===== src/rtl/vram_arbiter_pkg.sv =====
// rtl/vram_arbiter_pkg.sv - shared encodings for the video RAM arbiter
// Purpose: FSM state and slot-owner encodings, default RAM latency and
//          slot counter width used by vram_arbiter.
// Ports:   none (package).
package vram_arbiter_pkg;

  typedef enum logic {
    ST_IDLE   = 1'b0,
    ST_ACCESS = 1'b1
  } arbState_t;

  typedef enum logic {
    OWN_VID = 1'b0,
    OWN_CPU = 1'b1
  } owner_t;

  // Cycles from mem_en to mem_rdata valid; legal range 1..15.
  localparam int DEFAULT_MEM_LAT = 2;

  // Slot counter holds MEM_LAT at most, so 4 bits cover the legal range.
  localparam int CNT_W = 4;

endpackage


===== src/rtl/vram_arbiter.sv =====
// rtl/vram_arbiter.sv - single-port video RAM arbiter, display fetch over CPU
// Purpose: shares one video RAM between the display fetch path and the CPU.
//          Display fetches have strict priority; CPU accesses fill idle slots
//          through a req/ack handshake. Each access occupies MEM_LAT+1 cycles.
// Ports:
//   clk, resetn                 clock, asynchronous active-low reset
//   vid_req, vid_addr           one-cycle fetch request and its address
//   vid_valid, vid_data         fetch-complete pulse and held fetched byte
//   vid_overrun                 sticky: request arrived while one was pending
//   cpu_req/we/addr/wdata       level request, held until cpu_ack
//   cpu_ack, cpu_rdata          completion pulse and held read data
//   mem_en/we/addr/wdata        RAM strobe and held access controls
//   mem_rdata                   RAM read data, valid MEM_LAT cycles after mem_en
module vram_arbiter
  import vram_arbiter_pkg::*;
#(
  parameter int ADDR_W  = 13,
  parameter int DATA_W  = 8,
  parameter int MEM_LAT = DEFAULT_MEM_LAT
) (
  input  logic              clk,
  input  logic              resetn,
  input  logic              vid_req,
  input  logic [ADDR_W-1:0] vid_addr,
  output logic              vid_valid,
  output logic [DATA_W-1:0] vid_data,
  output logic              vid_overrun,
  input  logic              cpu_req,
  input  logic              cpu_we,
  input  logic [ADDR_W-1:0] cpu_addr,
  input  logic [DATA_W-1:0] cpu_wdata,
  output logic              cpu_ack,
  output logic [DATA_W-1:0] cpu_rdata,
  output logic              mem_en,
  output logic              mem_we,
  output logic [ADDR_W-1:0] mem_addr,
  output logic [DATA_W-1:0] mem_wdata,
  input  logic [DATA_W-1:0] mem_rdata
);

  localparam logic [CNT_W-1:0] LAT_CNT = CNT_W'(MEM_LAT);

  arbState_t         state;
  arbState_t         nextState;
  logic [CNT_W-1:0]  cnt;
  logic [CNT_W-1:0]  nextCnt;
  owner_t            owner;

  logic              vidPend;
  logic [ADDR_W-1:0] pendAddr;

  logic              vidCand;
  logic              cpuCand;
  logic              cpuInFlight;
  logic              arbSlot;
  logic              slotDone;
  logic              grantVid;
  logic              grantCpu;

  // State register.
  always_ff @(posedge clk or negedge resetn) begin
    if (!resetn) begin
      state <= ST_IDLE;
      cnt   <= '0;
    end else begin
      state <= nextState;
      cnt   <= nextCnt;
    end
  end

  // Arbitration and next-state logic.
  always_comb begin
    vidCand     = vid_req | vidPend;
    cpuInFlight = (state == ST_ACCESS) && (owner == OWN_CPU);
    // Blocking on cpu_ack keeps a still-high cpu_req from being served twice
    // in the cycle right after its completion.
    cpuCand     = cpu_req && !cpuInFlight && !cpu_ack;
    arbSlot     = (state == ST_IDLE) || (cnt == '0);
    slotDone    = (state == ST_ACCESS) && (cnt == '0);
    grantVid    = arbSlot && vidCand;
    grantCpu    = arbSlot && !vidCand && cpuCand;

    nextState = state;
    nextCnt   = cnt;
    case (state)
      ST_IDLE: begin
        if (grantVid || grantCpu) begin
          nextState = ST_ACCESS;
          nextCnt   = LAT_CNT;
        end
      end
      ST_ACCESS: begin
        if (cnt == '0) begin
          // Last slot cycle doubles as the next arbitration cycle, so
          // back-to-back slots have no gap.
          if (grantVid || grantCpu) begin
            nextState = ST_ACCESS;
            nextCnt   = LAT_CNT;
          end else begin
            nextState = ST_IDLE;
          end
        end else begin
          nextCnt = cnt - CNT_W'(1);
        end
      end
      default: nextState = ST_IDLE;
    endcase
  end

  // Datapath: RAM controls, pending video request, completion outputs.
  always_ff @(posedge clk or negedge resetn) begin
    if (!resetn) begin
      owner       <= OWN_VID;
      vidPend     <= 1'b0;
      pendAddr    <= '0;
      vid_valid   <= 1'b0;
      vid_data    <= '0;
      vid_overrun <= 1'b0;
      cpu_ack     <= 1'b0;
      cpu_rdata   <= '0;
      mem_en      <= 1'b0;
      mem_we      <= 1'b0;
      mem_addr    <= '0;
      mem_wdata   <= '0;
    end else begin
      mem_en <= grantVid || grantCpu;

      if (grantVid) begin
        owner    <= OWN_VID;
        mem_we   <= 1'b0;
        // A request arriving in the arbitration cycle goes straight to the
        // bus; it is also the newest address if one was pending.
        mem_addr <= vid_req ? vid_addr : pendAddr;
      end else if (grantCpu) begin
        owner     <= OWN_CPU;
        mem_we    <= cpu_we;
        mem_addr  <= cpu_addr;
        mem_wdata <= cpu_wdata;
      end

      if (vid_req && !grantVid) begin
        vidPend  <= 1'b1;
        pendAddr <= vid_addr;
      end else if (grantVid) begin
        vidPend <= 1'b0;
      end

      if (vid_req && vidPend) begin
        vid_overrun <= 1'b1;
      end

      // mem_we still describes the finishing slot here; a new grant in the
      // same cycle only updates it at this edge.
      vid_valid <= 1'b0;
      cpu_ack   <= 1'b0;
      if (slotDone) begin
        if (owner == OWN_VID) begin
          vid_data  <= mem_rdata;
          vid_valid <= 1'b1;
        end else begin
          cpu_ack <= 1'b1;
          if (!mem_we) begin
            cpu_rdata <= mem_rdata;
          end
        end
      end
    end
  end

endmodule


===== config.mk =====
export PLATFORM = asap7
export DESIGN_NAME = vram_arbiter
export DESIGN_NICKNAME = d
export VERILOG_FILES = /design/src/rtl/vram_arbiter_pkg.sv /design/src/rtl/vram_arbiter.sv
export SDC_FILE = /design/constraint.sdc
export NUM_CORES = 1
export LEC_CHECK = 0
export ABC_AREA = 0
export BUFFER_PORTS_ARGS = -buffer_cell BUFx2_ASAP7_75t_R
export CAP_MARGIN = 30
export CORE_MARGIN = 1
export CORE_UTILIZATION = 52
export CORNER = WC
export DETAILED_ROUTE_END_ITERATION = 16
export GPL_ROUTABILITY_DRIVEN = 1
export HOLD_SLACK_MARGIN = 10.0
export PLACE_DENSITY_LB_ADDON = 0.25
export RECOVER_POWER = 100
export SETUP_SLACK_MARGIN = 50.0
export SYNTH_ARGS = -nofsm -noshare
export SYNTH_HDL_FRONTEND = slang
export SYNTH_SLANG_ARGS = --single-unit

===== constraint.sdc =====
# times in ps, capacitances in fF
create_clock -name clk -period 820 [get_ports clk]
set_input_delay 41 -clock clk [delete_from_list [all_inputs] [get_ports clk]]
set_output_delay 41 -clock clk [all_outputs]
set_load 2 [all_outputs]

Word-level counts from Yosys, hierarchy flattened

Cells that the tools add are included.

Muxes and demuxes: 19
$add $sub $neg: 1
Bitwise gates (word level): 5
Reduce and logical (&&, ||, !) cells: 21

Operators by type and width:

| operator                                         | number |
|---|---|
| two-way mux 13 bit                               | 3 |
| two-way mux 1 bit                                | 12 |
| logical AND 1 bit                                | 9 |
| two-way mux 4 bit                                | 2 |
| case mux 4 bit (2 select lines)                  | 1 |
| logical NOT 1 bit                                | 4 |
| logical NOT 4 bit                                | 1 |
| inverter 1 bit                                   | 4 |
| AND reduction 2 bit                              | 2 |
| nonzero test 2 bit                               | 2 |
| subtractor 4 x 1 -> 4 bit, second input constant | 1 |
| AND reduction 3 bit                              | 1 |
| logical OR 1 bit                                 | 2 |
| case mux 1 bit (2 select lines)                  | 1 |
| bitwise OR 1 bit                                 | 1 |

Output and inout bits: 42
Bits in registers: 62
Bits of input ports: 47
Word-level logic and storage cells: 60

Logic depth before layout (Yosys ltp)

Gate-level depths: netlist of run 1.

Depth in word-level cells: 9
Gate-level depth with buffers: 6
Mapped depth without buffers: 5

Worst setup path before layout of run 1

OpenSTA, ideal clock, no wires.

Path kind: register to register
Start: register cnt[0]
End: register cpu_rdata[5]
Slack: 425.0 ps
Library setup time: 34.0 ps
Arrival: 361.0 ps
Stages on the path, launching flop included: 7
Path through: DFFASRHQNx1 -> NAND2x1 -> OR5x1 -> BUFx2 -> BUFx3 -> NAND2x1 -> OA21x2

Longest elaborated chain between the ends: 3

RTL lines:

| element                       | line                | RTL |
|---|---|---|
| from (decl)                   | vram_arbiter.sv:45  | `logic [CNT_W-1:0] cnt;` |
| from (signal assigned)        | vram_arbiter.sv:67  | `cnt <= nextCnt;` |
| logical NOT 4 bit             | vram_arbiter.sv:79  | `slotDone = (state == ST_ACCESS) && (cnt == '0);` |
| logical AND 1 bit             | vram_arbiter.sv:79  |  |
| AND reduction 3 bit (no line) | --                  |  |
| to (signal assigned)          | vram_arbiter.sv:163 | `cpu_rdata <= mem_rdata;` |
| to (decl)                     | vram_arbiter.sv:33  | `output logic [DATA_W-1:0] cpu_rdata,` |

Every way passes these cells.
A chain may end at the register's enable or synchronous reset.

Final worst setup path of run 1

Start: register cnt[3]
End: register mem_we

Longest elaborated chain between the ends: 5
Elaborated cells on any way between the ends: 7

RTL lines:

| element                        | line                | RTL |
|---|---|---|
| logical NOT 4 bit (*)          | vram_arbiter.sv:78  | `arbSlot = (state == ST_IDLE) \|\| (cnt == '0);` |
| logical OR 1 bit (*)           | vram_arbiter.sv:78  |  |
| logical AND 1 bit (2 in a row) | vram_arbiter.sv:81  | `grantCpu = arbSlot && !vidCand && cpuCand;` |
| nonzero test 2 bit (no line)   | --                  |  |
| to (signal assigned)           | vram_arbiter.sv:136 | `mem_we <= cpu_we;` |
| to (decl)                      | vram_arbiter.sv:35  | `output logic mem_we,` |

Mark *: on every way between the ends. The rest lies on a longest branch, timed or not.

==> out/qor.csv, run 1 <==
metric,value,unit
Final ANT Viol Nets,0,
Initial Util,53.55,%
Setup TNS,0,ps
Via density,5.912,
post-CTS resize count,0,
Nets,570,
total CTS buffers,9,
routability congestion estimate,0.5504,
largest net degree at the start of global routing,35,
# clock sinks,62,
final instance area,60.03,um2
Post-DP Area,53.01,um2
maximum clock frequency,1.675,GHz
crit end category,register,
CTS tree,built,
Iter 0 DRT Violations,107,
WL/cell,1.611,um
final setup vio count,0,
H-tree lvl count,3,
final wirelength,957,um
Die ar.,123.7,um2
CP Data Arrival Time,659,ps
vias in the first global route,3421,
failing checks,max-slew violations,
ANT cells,0,
"Cell Area, Synth",43.29,um2
Power Density,5802,mW/mm2
r2r worst-path depth,4,
GRT Total Usage,9.715,%
Psw,131.3,uW
post-route minimum period,597.1,ps
root buf cell,BUFx2,
first-pass GRT wire length,1.534,mm
switching share of power,37.69,%
later-pin clock latency in the skew report,94,ps
dominant synthesized flop cell,DFFASRHQNx1,
outcome,"finished, violations left",
RSZ-0062 raised after global routing,no,
hold crit path type,in2async,
cell with the most instances after synthesis,INVx1,
Yosys top cell area share,54.29,%
"flops & latches, synth",62,
site row count,33,
CP startpoint kind,register,
combinational power share,46.8,%
Placed Cells,502,
clock-pin slew on the worst setup and hold paths,52,ps
largest cells by area after synthesis,"DFFASRHQNx1, INVx1, NAND2x1",
share of synthesized registers carrying an async set or reset,100.0,%
die height,11.12,um
number of port buffers,88,
FILL cells,433,
Synth warnings,1,
CP Class,reg2reg,
worst-path fanout max,27,
vias post-DR,3512,
Clk pwr share,13.6,%
final core occ,74.26,%
layout overhead on the synthesized area,38.67,%
post-DP HPWL,648.4,um
I/O pin total,89,
leading area contributor after synthesis,DFFASRHQNx1,
fin cells,594,
DRC,0,
area of the core,80.83,um2
Final Hold Viols,0,
fin. max-slew vios,16,
"Seq/Total Area, Yosys",54.29,%
worst clock skew,8.921,ps
Cell Int Power,216.5,uW
fin crit share,72.82,%
most frequent cells after synthesis,"INVx1, DFFASRHQNx1, NAND2x1, AO21x1, AND3x1",
Mapped Cells,302,
post-synth cell types,26,
syn_area_per_cell,0.1433,um2
worst slew pin tran,328.2,ps
leakage,0.5256,uW
Required @ worst endpoint,882,ps
Max-Cap Viols,0,
Die X,11.12,um
overall overflow remaining after global route,0,
maximum vdd drop,0.001844,V
share of layout cells above drive strength 1,40.91,%
register share of total power,39.6,%
First-pass DRT Iterations,3,
Slew headroom,-2.559,%
clock tree buffer depth,2,
-- final cells by class --
cell class	instances	area (um2)	share of cell area, %
clock buffer	12	1.239	2.065
clock inverter	4	0.3208	0.5344
inverter	76	3.353	5.587
multi-input combinational	146	14.87	24.78
sequential	62	23.50	39.15
tap	66	1.925	3.206
tie	62	2.712	4.518
timing repair buffer	166	12.10	20.16
-- routing by layer --
| metal | global-route usage [%] | up-vias | part of all wire, % | routed length (um) |
|---|---|---|---|---|
| M1 | - | 1349 | - | - |
| M4 | 3.592 | 57 | 13 | 123 |
| M3 | 20.17 | 274 | 50 | 474 |
| M5 | 4.104 | 0 | 5.1 | 49 |
| M7 | 0 | - | 0 | 0 |
| M2 | 19.75 | 1832 | 32 | 309 |
| M6 | 0 | 0 | 0 | 0 |
-- kinds of logic (layout without fill, tap and decap cells) --
group / count (synthesis) / in the layout / synth area share, %
flip-flops: 62 / 62 / 54.29
buffers and inverters: 93 / 258 / 11.11
AND/OR/NAND/NOR: 72 / 72 / 14.92
other: 1 / 62 / 0.1010
AO/OA/AOI/OAI: 74 / 74 / 19.57
-- final timing paths --
path                              start     endpoint  slack (ps)
min in group clk           mem_rdata[0]  vid_data[0]          23
max                              cnt[3]       mem_we         223
max reg2reg                      cnt[3]       mem_we         223
min reg2reg                 mem_addr[6]  mem_addr[6]          83
max in group asynchronous        resetn       cnt[1]         723
min                              resetn    vid_valid          22
-- layout by cell type (no fill, tap or decap), types with 13 or more instances in the layout --
cell and count:
INVx1 75, NAND2x1 29, BUFx2 175, DFFASRHQNx1 62
TIEHIx1 62, OA21x2 21, AO221x1 13, AND3x1 22
AOI22x1 13, AO21x1 23
-- flip-flops by register name, summed over array words and instances, names as in the netlist --
name / cells
state: 1
mem_wdata: 8
cpu_ack: 1
vid_data: 8
mem_addr: 13
pendAddr: 13
cpu_rdata: 8
mem_we: 1
mem_en: 1
cnt: 4
vid_valid: 1
vid_overrun: 1
owner: 1
vidPend: 1
-- power groups by stage --
stage	sequential (uW)	combinational, uW	clock [uW]
3_5_place_dp	140	158	0
4_1_cts	138	163	47.8
2_1_floorplan	136	127	0
6_report	138	163	47.4
3_3_place_gp	140	155	0
5_1_grt	140	171	50.1
-- critical path, cell delays in order, from the launching register on --
cell	delay [ps]
DFFASRHQNx1	129
AND4x1	47
OR2x2	100
NAND2x1	197
AO32x1	89
-- what timing repair did --
| item | CTS | global route |
|---|---|---|
| hold endpoints to repair | 80 | 5 |
| setup buffers | 0 | 0 |
| setup endpoints to repair | 0 | 0 |
| hold buffers | 71 | 5 |
-- through the flow --
stage                     worst slack [ps]  power [uW]  hold slack (ps)
after floorplan                      425.0       263.1            12.75
after global placement               309.3       294.6            65.16
after detailed placement             297.0       297.9            66.17
after CTS                            308.7       348.5            10.03
after global routing                 203.9       361.3            17.25
final                                222.9       348.3            22.06
Power figures use the tool's default switching activity.
==> run 2: changes to the inputs <==
--- a/config.mk
+++ b/config.mk
@@ -5,7 +5,7 @@
 export SDC_FILE = /design/constraint.sdc
 export NUM_CORES = 1
 export LEC_CHECK = 0
-export ABC_AREA = 0
+export ABC_AREA = 1
 export BUFFER_PORTS_ARGS = -buffer_cell BUFx2_ASAP7_75t_R
 export CAP_MARGIN = 30
 export CORE_MARGIN = 1
==> constraint.sdc (replaced) <==
# times in ps, capacitances in fF
create_clock -name clk -period 550 [get_ports clk]
set_input_delay 27.5 -clock clk [delete_from_list [all_inputs] [get_ports clk]]
set_output_delay 27.5 -clock clk [all_outputs]
set_load 2 [all_outputs]
==> run 2 against run 1 <==
Effect of this change:
- the run still ends with max-slew violations unresolved
- hold slack got worse by 5.7 ps
- cell count up 13%
- global-route usage fell by 0.46 points
- clock skew is 0.51 ps higher
- first-iteration DRC count down 34%
- clock-buffer cell count rose by 3
- highest routed layer unchanged
==> out/qor.csv, run 2 <==
metric,value,unit
Place WS,80.88,ps
CTS tree,built,
cell with the most instances after synthesis,DFFASRHQNx1,
"commonest non-fill, non-tap cell in the layout",BUFx2,
die height,11.46,um
r2r setup slk,69,ps
final wirelength,1.015,mm
share of layout cells above drive strength 1,39.67,%
overall overflow remaining after global route,0,
maximum vdd drop,0.002696,V
Psw,250.6,uW
fin crit share,87.40,%
vias post-DR,3761,
"Cell Area, Synth",46.50,um2
layout overhead on the synthesized area,42.99,%
Cell Int Power,348.1,uW
Max-Cap Viols,0,
root buf cell,BUFx2,
Final Power,599.3,uW
Clk pwr share,11.6,%
Final Hold Viols,0,
final setup vio count,0,
most frequent cells in the layout,"BUFx2, DFFASRHQNx1, TIEHIx1, INVx1, NOR2x1",
"flops & latches, synth",62,
WL/cell,1.508,um
dominant synthesized flop cell,DFFASRHQNx1,
clock-pin slew on the worst setup and hold paths,49,ps
DRC,0,
Nets,648,
Required @ worst endpoint,611,ps
GRT Total Usage,9.256,%
number of port buffers,88,
RSZ-0062 raised after global routing,no,
First-pass DRT Iterations,3,
Die X,11.46,um
Final ANT Viol Nets,0,
Setup TNS,0,ps
Post-CTS Setup Inserts,0,
worst-path fanout max,11,
largest cells by area after synthesis,"DFFASRHQNx1, OAI21x1, NOR2x1",
total CTS buffers,9,
clock tree buffer depth,2,
Initial Util,53.91,%
leading area contributor after synthesis,DFFASRHQNx1,
GRT M2 Usage,19.62,%
post-synth cell types,24,
Power Density,9015,mW/mm2
Post-CTS Hold Buffers,96,
Die ar.,131.2,um2
CP startpoint kind,register,
failing checks,max-slew violations,
crit end category,register,
M3 Track Usage GR,18.95,%
M4 Track Usage GR,3.036,%
final worst setup slack,69.27,ps
largest net degree at the start of global routing,48,
Synth warnings,1,
fin. max-slew vios,48,
Hold WS,16.33,ps
first-pass GRT wire length,1.593,mm
most frequent cells after synthesis,"DFFASRHQNx1, INVx1, NOR2x1, OAI21x1, AO21x1",
CP Class,reg2reg,
later-pin clock latency in the skew report,93,ps
hold crit path type,in2reg,
maximum clock frequency,2.080,GHz
routability congestion estimate,0.5715,
post-DP HPWL,637.7,um
vias in the first global route,3532,
post-route minimum period,480.7,ps
FILL cells,431,
Top Usage Layer GRT,M2,
area of the core,86.26,um2
site row count,34,
register share of total power,34.1,%
"Seq/Total Area, Yosys",50.55,%
Regs by FF count,"mem_addr x13, pendAddr x13",
# clock sinks,62,
outcome,"finished, violations left",
Iter 0 DRT Violations,71,
I/O pin total,89,
share of synthesized registers carrying an async set or reset,100.0,%
H-tree lvl count,3,
syn_area_per_cell,0.1413,um2
Yosys top cell area share,50.55,%
Mapped Cells,329,
ANT cells,0,
Slew headroom,-5.073,%
Via density,5.588,
combinational power share,54.3,%
leakage,0.5904,uW
worst slew pin tran,336.2,ps
CP Data Arrival Time,542,ps
switching share of power,41.82,%
worst clock skew,9.435,ps
## run 2: cell types whose count changed in the layout (fill, tap and decap cells not counted), sizes merged, moves of 3 or more
cell and change:
AND2 -5, AND3 -21, AO21 +15, AO221 -13, AOI22 -13, BUF +52, INV -16, NAND2 +7
NOR2 +50, OA21 -21, OAI21 +46, OR3 +3, OR4 -3
## run 2: through the flow
stage                     cell area, um2  util (%)  cells
final                              66.48     77.08    673
after global routing               66.48     77.08    673
after CTS                          64.85     75.19    647
after detailed placement           56.28     65.25    536
after global placement             56.28     65.25    536
after floorplan                    49.16         -    390
## run 2: logic make-up (layout without fill, tap and decap cells)
logic type / after synthesis / after routing / synth area share [%]
compound gates: 86 / 86 / 19.19
xor+xnor: 1 / 1 / 0.3449
buf+inv: 79 / 294 / 9.940
flops: 62 / 62 / 50.55
other cells: 1 / 62 / 0.09407
simple gates: 100 / 100 / 19.88
## run 2: power groups by stage
stage / Sequential [uW] / Combinational, uW / Clock, uW
6_report: 205 / 326 / 69.2
5_1_grt: 207 / 343 / 73.1
4_1_cts: 205 / 324 / 69.7
3_5_place_dp: 208 / 307 / 0
3_3_place_gp: 207 / 304 / 0
2_1_floorplan: 205 / 260 / 0
## run 2: metal layers
metal / wire length (um) / part of all wire, %
M2: 341 / 34
M3: 518 / 51
M4: 112 / 11
M5: 43 / 4.2
M6: 0 / 0
M7: 0 / 0
## run 2: critical path, stage by stage (launching register included)
cell and delay, ps:
DFFASRHQNx1 111, NAND2x1 41, OAI21x1 65, INVx4 29, AOI21x1 54, BUFx2 89
OAI21x1 34, OAI21x1 21
## run 2: final cells by class
class                   instances  area (um2)  area share, %
repair buffers                215       15.67          23.57
multi-input cells             187       18.15          27.30
inverters                      64       2.960          4.452
well taps                      68       1.983          2.982
clock buffers                  15       1.502          2.259
flip-flops and latches         62       23.50          35.35
tie cells                      62       2.712          4.079
## run 2: worst paths after layout
check	start	to	cells after the start
min in group asynchronous	resetn	vid_data[1]	5
max in group asynchronous	resetn	pendAddr[7]	5
min reg2reg	mem_we	mem_we	1
max reg2reg	cnt[0]	mem_addr[11]	7
max	cnt[0]	mem_addr[11]	7
min	mem_rdata[3]	vid_data[3]	5
==> run 3: changes to the inputs <==
--- a/config.mk
+++ b/config.mk
@@ -6,7 +6,7 @@
 export NUM_CORES = 1
 export LEC_CHECK = 0
 export ABC_AREA = 1
-export BUFFER_PORTS_ARGS = -buffer_cell BUFx2_ASAP7_75t_R
+export BUFFER_PORTS_ARGS = -buffer_cell BUFx4_ASAP7_75t_R
 export CAP_MARGIN = 30
 export CORE_MARGIN = 1
 export CORE_UTILIZATION = 52
==> run 3 against run 2 <==
Effect of this change:
- the flow still finishes with violations (max-slew violations)
- combinational power up 6.7%
- clock skew fell by 1.3 ps
- die area did not move
- largest power group unchanged
- hold slack better by 6.9 ps
- sequential power is essentially flat
- global-route usage grew 0.26 points
- first-iteration DRC count decreased by 34%
- via count decreased by 4.0%
- power is 5.3% higher
- critical path type unchanged
- sequential cell count stayed put
- cell count down 4.2%
==> out/qor.csv, run 3 (synthesized netlist as in run 2, its figures left out) <==
metric,value,unit
outcome,"finished, violations left",
failing checks,max-slew violations,
switching share of power,39.92,%
fin cells,645,
Regs by FF count,"mem_addr x13, pendAddr x13",
hold crit path type,in2reg,
Slew headroom,-36.72,%
CP bufs+invs,3,
Hold WS,23.20,ps
"slowest stage cell, crit path",DFFASRHQNx1,
CP Class,reg2reg,
most frequent cells in the layout,"BUFx2, BUFx4, DFFASRHQNx1, TIEHIx1, INVx1",
Required @ worst endpoint,614,ps
largest net degree at the start of global routing,63,
clock-pin slew on the worst setup and hold paths,46,ps
H-tree lvl count,3,
CTS tree,built,
register share of total power,32.5,%
vias in the first global route,3644,
CP Data Arrival Time,552,ps
GRT Total Usage,9.518,%
worst clock skew,8.095,ps
leakage,0.6394,uW
Psw,251.9,uW
Via density,5.597,
RSZ-0062 raised after global routing,no,
Final ANT Viol Nets,0,
"commonest non-fill, non-tap cell in the layout",BUFx2,
Power Density,9389,mW/mm2
maximum clock frequency,2.050,GHz
DRC,0,
First-pass DRT Iterations,4,
final setup vio count,0,
number of port buffers,88,
fin crit share,88.68,%
post-route minimum period,487.7,ps
final core occ,77.92,%
area of the core,86.26,um2
Most common cell on crit path,OAI21x1,
die height,11.46,um
Max-Cap Viols,0,
maximum vdd drop,0.003133,V
Cell Int Power,378.5,uW
root buf cell,BUFx2,
share of layout cells above drive strength 1,36.74,%
Iter 0 DRT Violations,47,
layout overhead on the synthesized area,44.56,%
crit end category,register,
Clk pwr share,12.4,%
overall overflow remaining after global route,0,
combinational power share,55.1,%
ANT cells,0,
final wirelength,976,um
family with the most delay on the worst path,compound AO/OA/AOI/OAI gates,
routability congestion estimate,0.5553,
CP Cell Sequence,NAND2x1 > OAI21x1 > INVx4 > AOI21x1 > BUFx2 > OAI21x1 > OAI21x1 > BUFx2,
# clock sinks,62,
"slowest stage delay, CP",111,ps
Placed Cells,534,
worst-path fanout max,8,
fin. max-slew vios,63,
Nets,619,
Final Power,631.0,uW
CP startpoint kind,register,
Setup TNS,0,ps
Die X,11.46,um
Initial Util,53.91,%
Final Hold Viols,0,
Die ar.,131.2,um2
total CTS buffers,9,
post-DP HPWL,638,um
I/O pin total,89,
clock tree buffer depth,2,
WL/cell,1.513,um
vias post-DR,3610,
worst slew pin tran,437.5,ps
later-pin clock latency in the skew report,92,ps
first-pass GRT wire length,1.637,mm
site row count,34,
[run 3: worst min-delay path, cell delays in order]
cell and delay (ps):
BUFx2 23, BUFx4 37, BUFx2 28, AO21x1 30
[run 3: cell type report]
type                            instances  area [um2]
Multi-Input combinational cell        187       18.15
Tap cell                               68       1.983
Clock inverter                          1     0.07290
Inverter                               64       2.960
Fill cell                             424       19.04
Sequential cell                        62       23.50
Tie cell                               62       2.712
Clock buffer                           15       1.691
Timing Repair Buffer                  186       16.14
[run 3: final timing paths]
check | startpoint | endpoint | slack (ps) | depth (start not counted)
worst max-delay path | cnt[0] | mem_addr[11] | 62 | 8
worst max register to register | cnt[0] | mem_addr[11] | 62 | 8
worst min-delay path | cpu_wdata[6] | mem_wdata[6] | 23 | 4
max in group asynchronous | resetn | pendAddr[7] | 345 | 4
worst min register to register | mem_we | mem_we | 83 | 1
min in group asynchronous | resetn | vid_data[5] | 87 | 4
[run 3: power by group through the flow]
stage | clock, uW | sequential (uW) | combinational (uW)
after floorplan | 0 | 205 | 260
after global placement | 0 | 207 | 328
after detailed placement | 0 | 208 | 332
after CTS | 79.5 | 205 | 350
after global routing | 83.1 | 208 | 366
final | 78.5 | 205 | 348
[run 3: per-layer routing]
layer	vias to the layer above	global-route usage, %	wire length [um]
M3	225	20.01	499
M2	1908	19.67	333
M5	0	4.042	46
M1	1428	-	-
M7	-	0	0
M4	49	2.855	96
M6	0	0	0
[run 3: metrics by stage]
step,setup WS [ps],cell area (um2)
after floorplan,141.0,49.16
after global placement,103.4,58.68
after detailed placement,86.03,58.68
after CTS,53.80,67.48
after global routing,40.96,67.21
final,62.28,67.21
[run 3: what timing repair did]
action                     CTS  global route
setup buffers                0             0
hold endpoints to repair   114             0
setup endpoints to repair    0             5
hold buffers                95             0
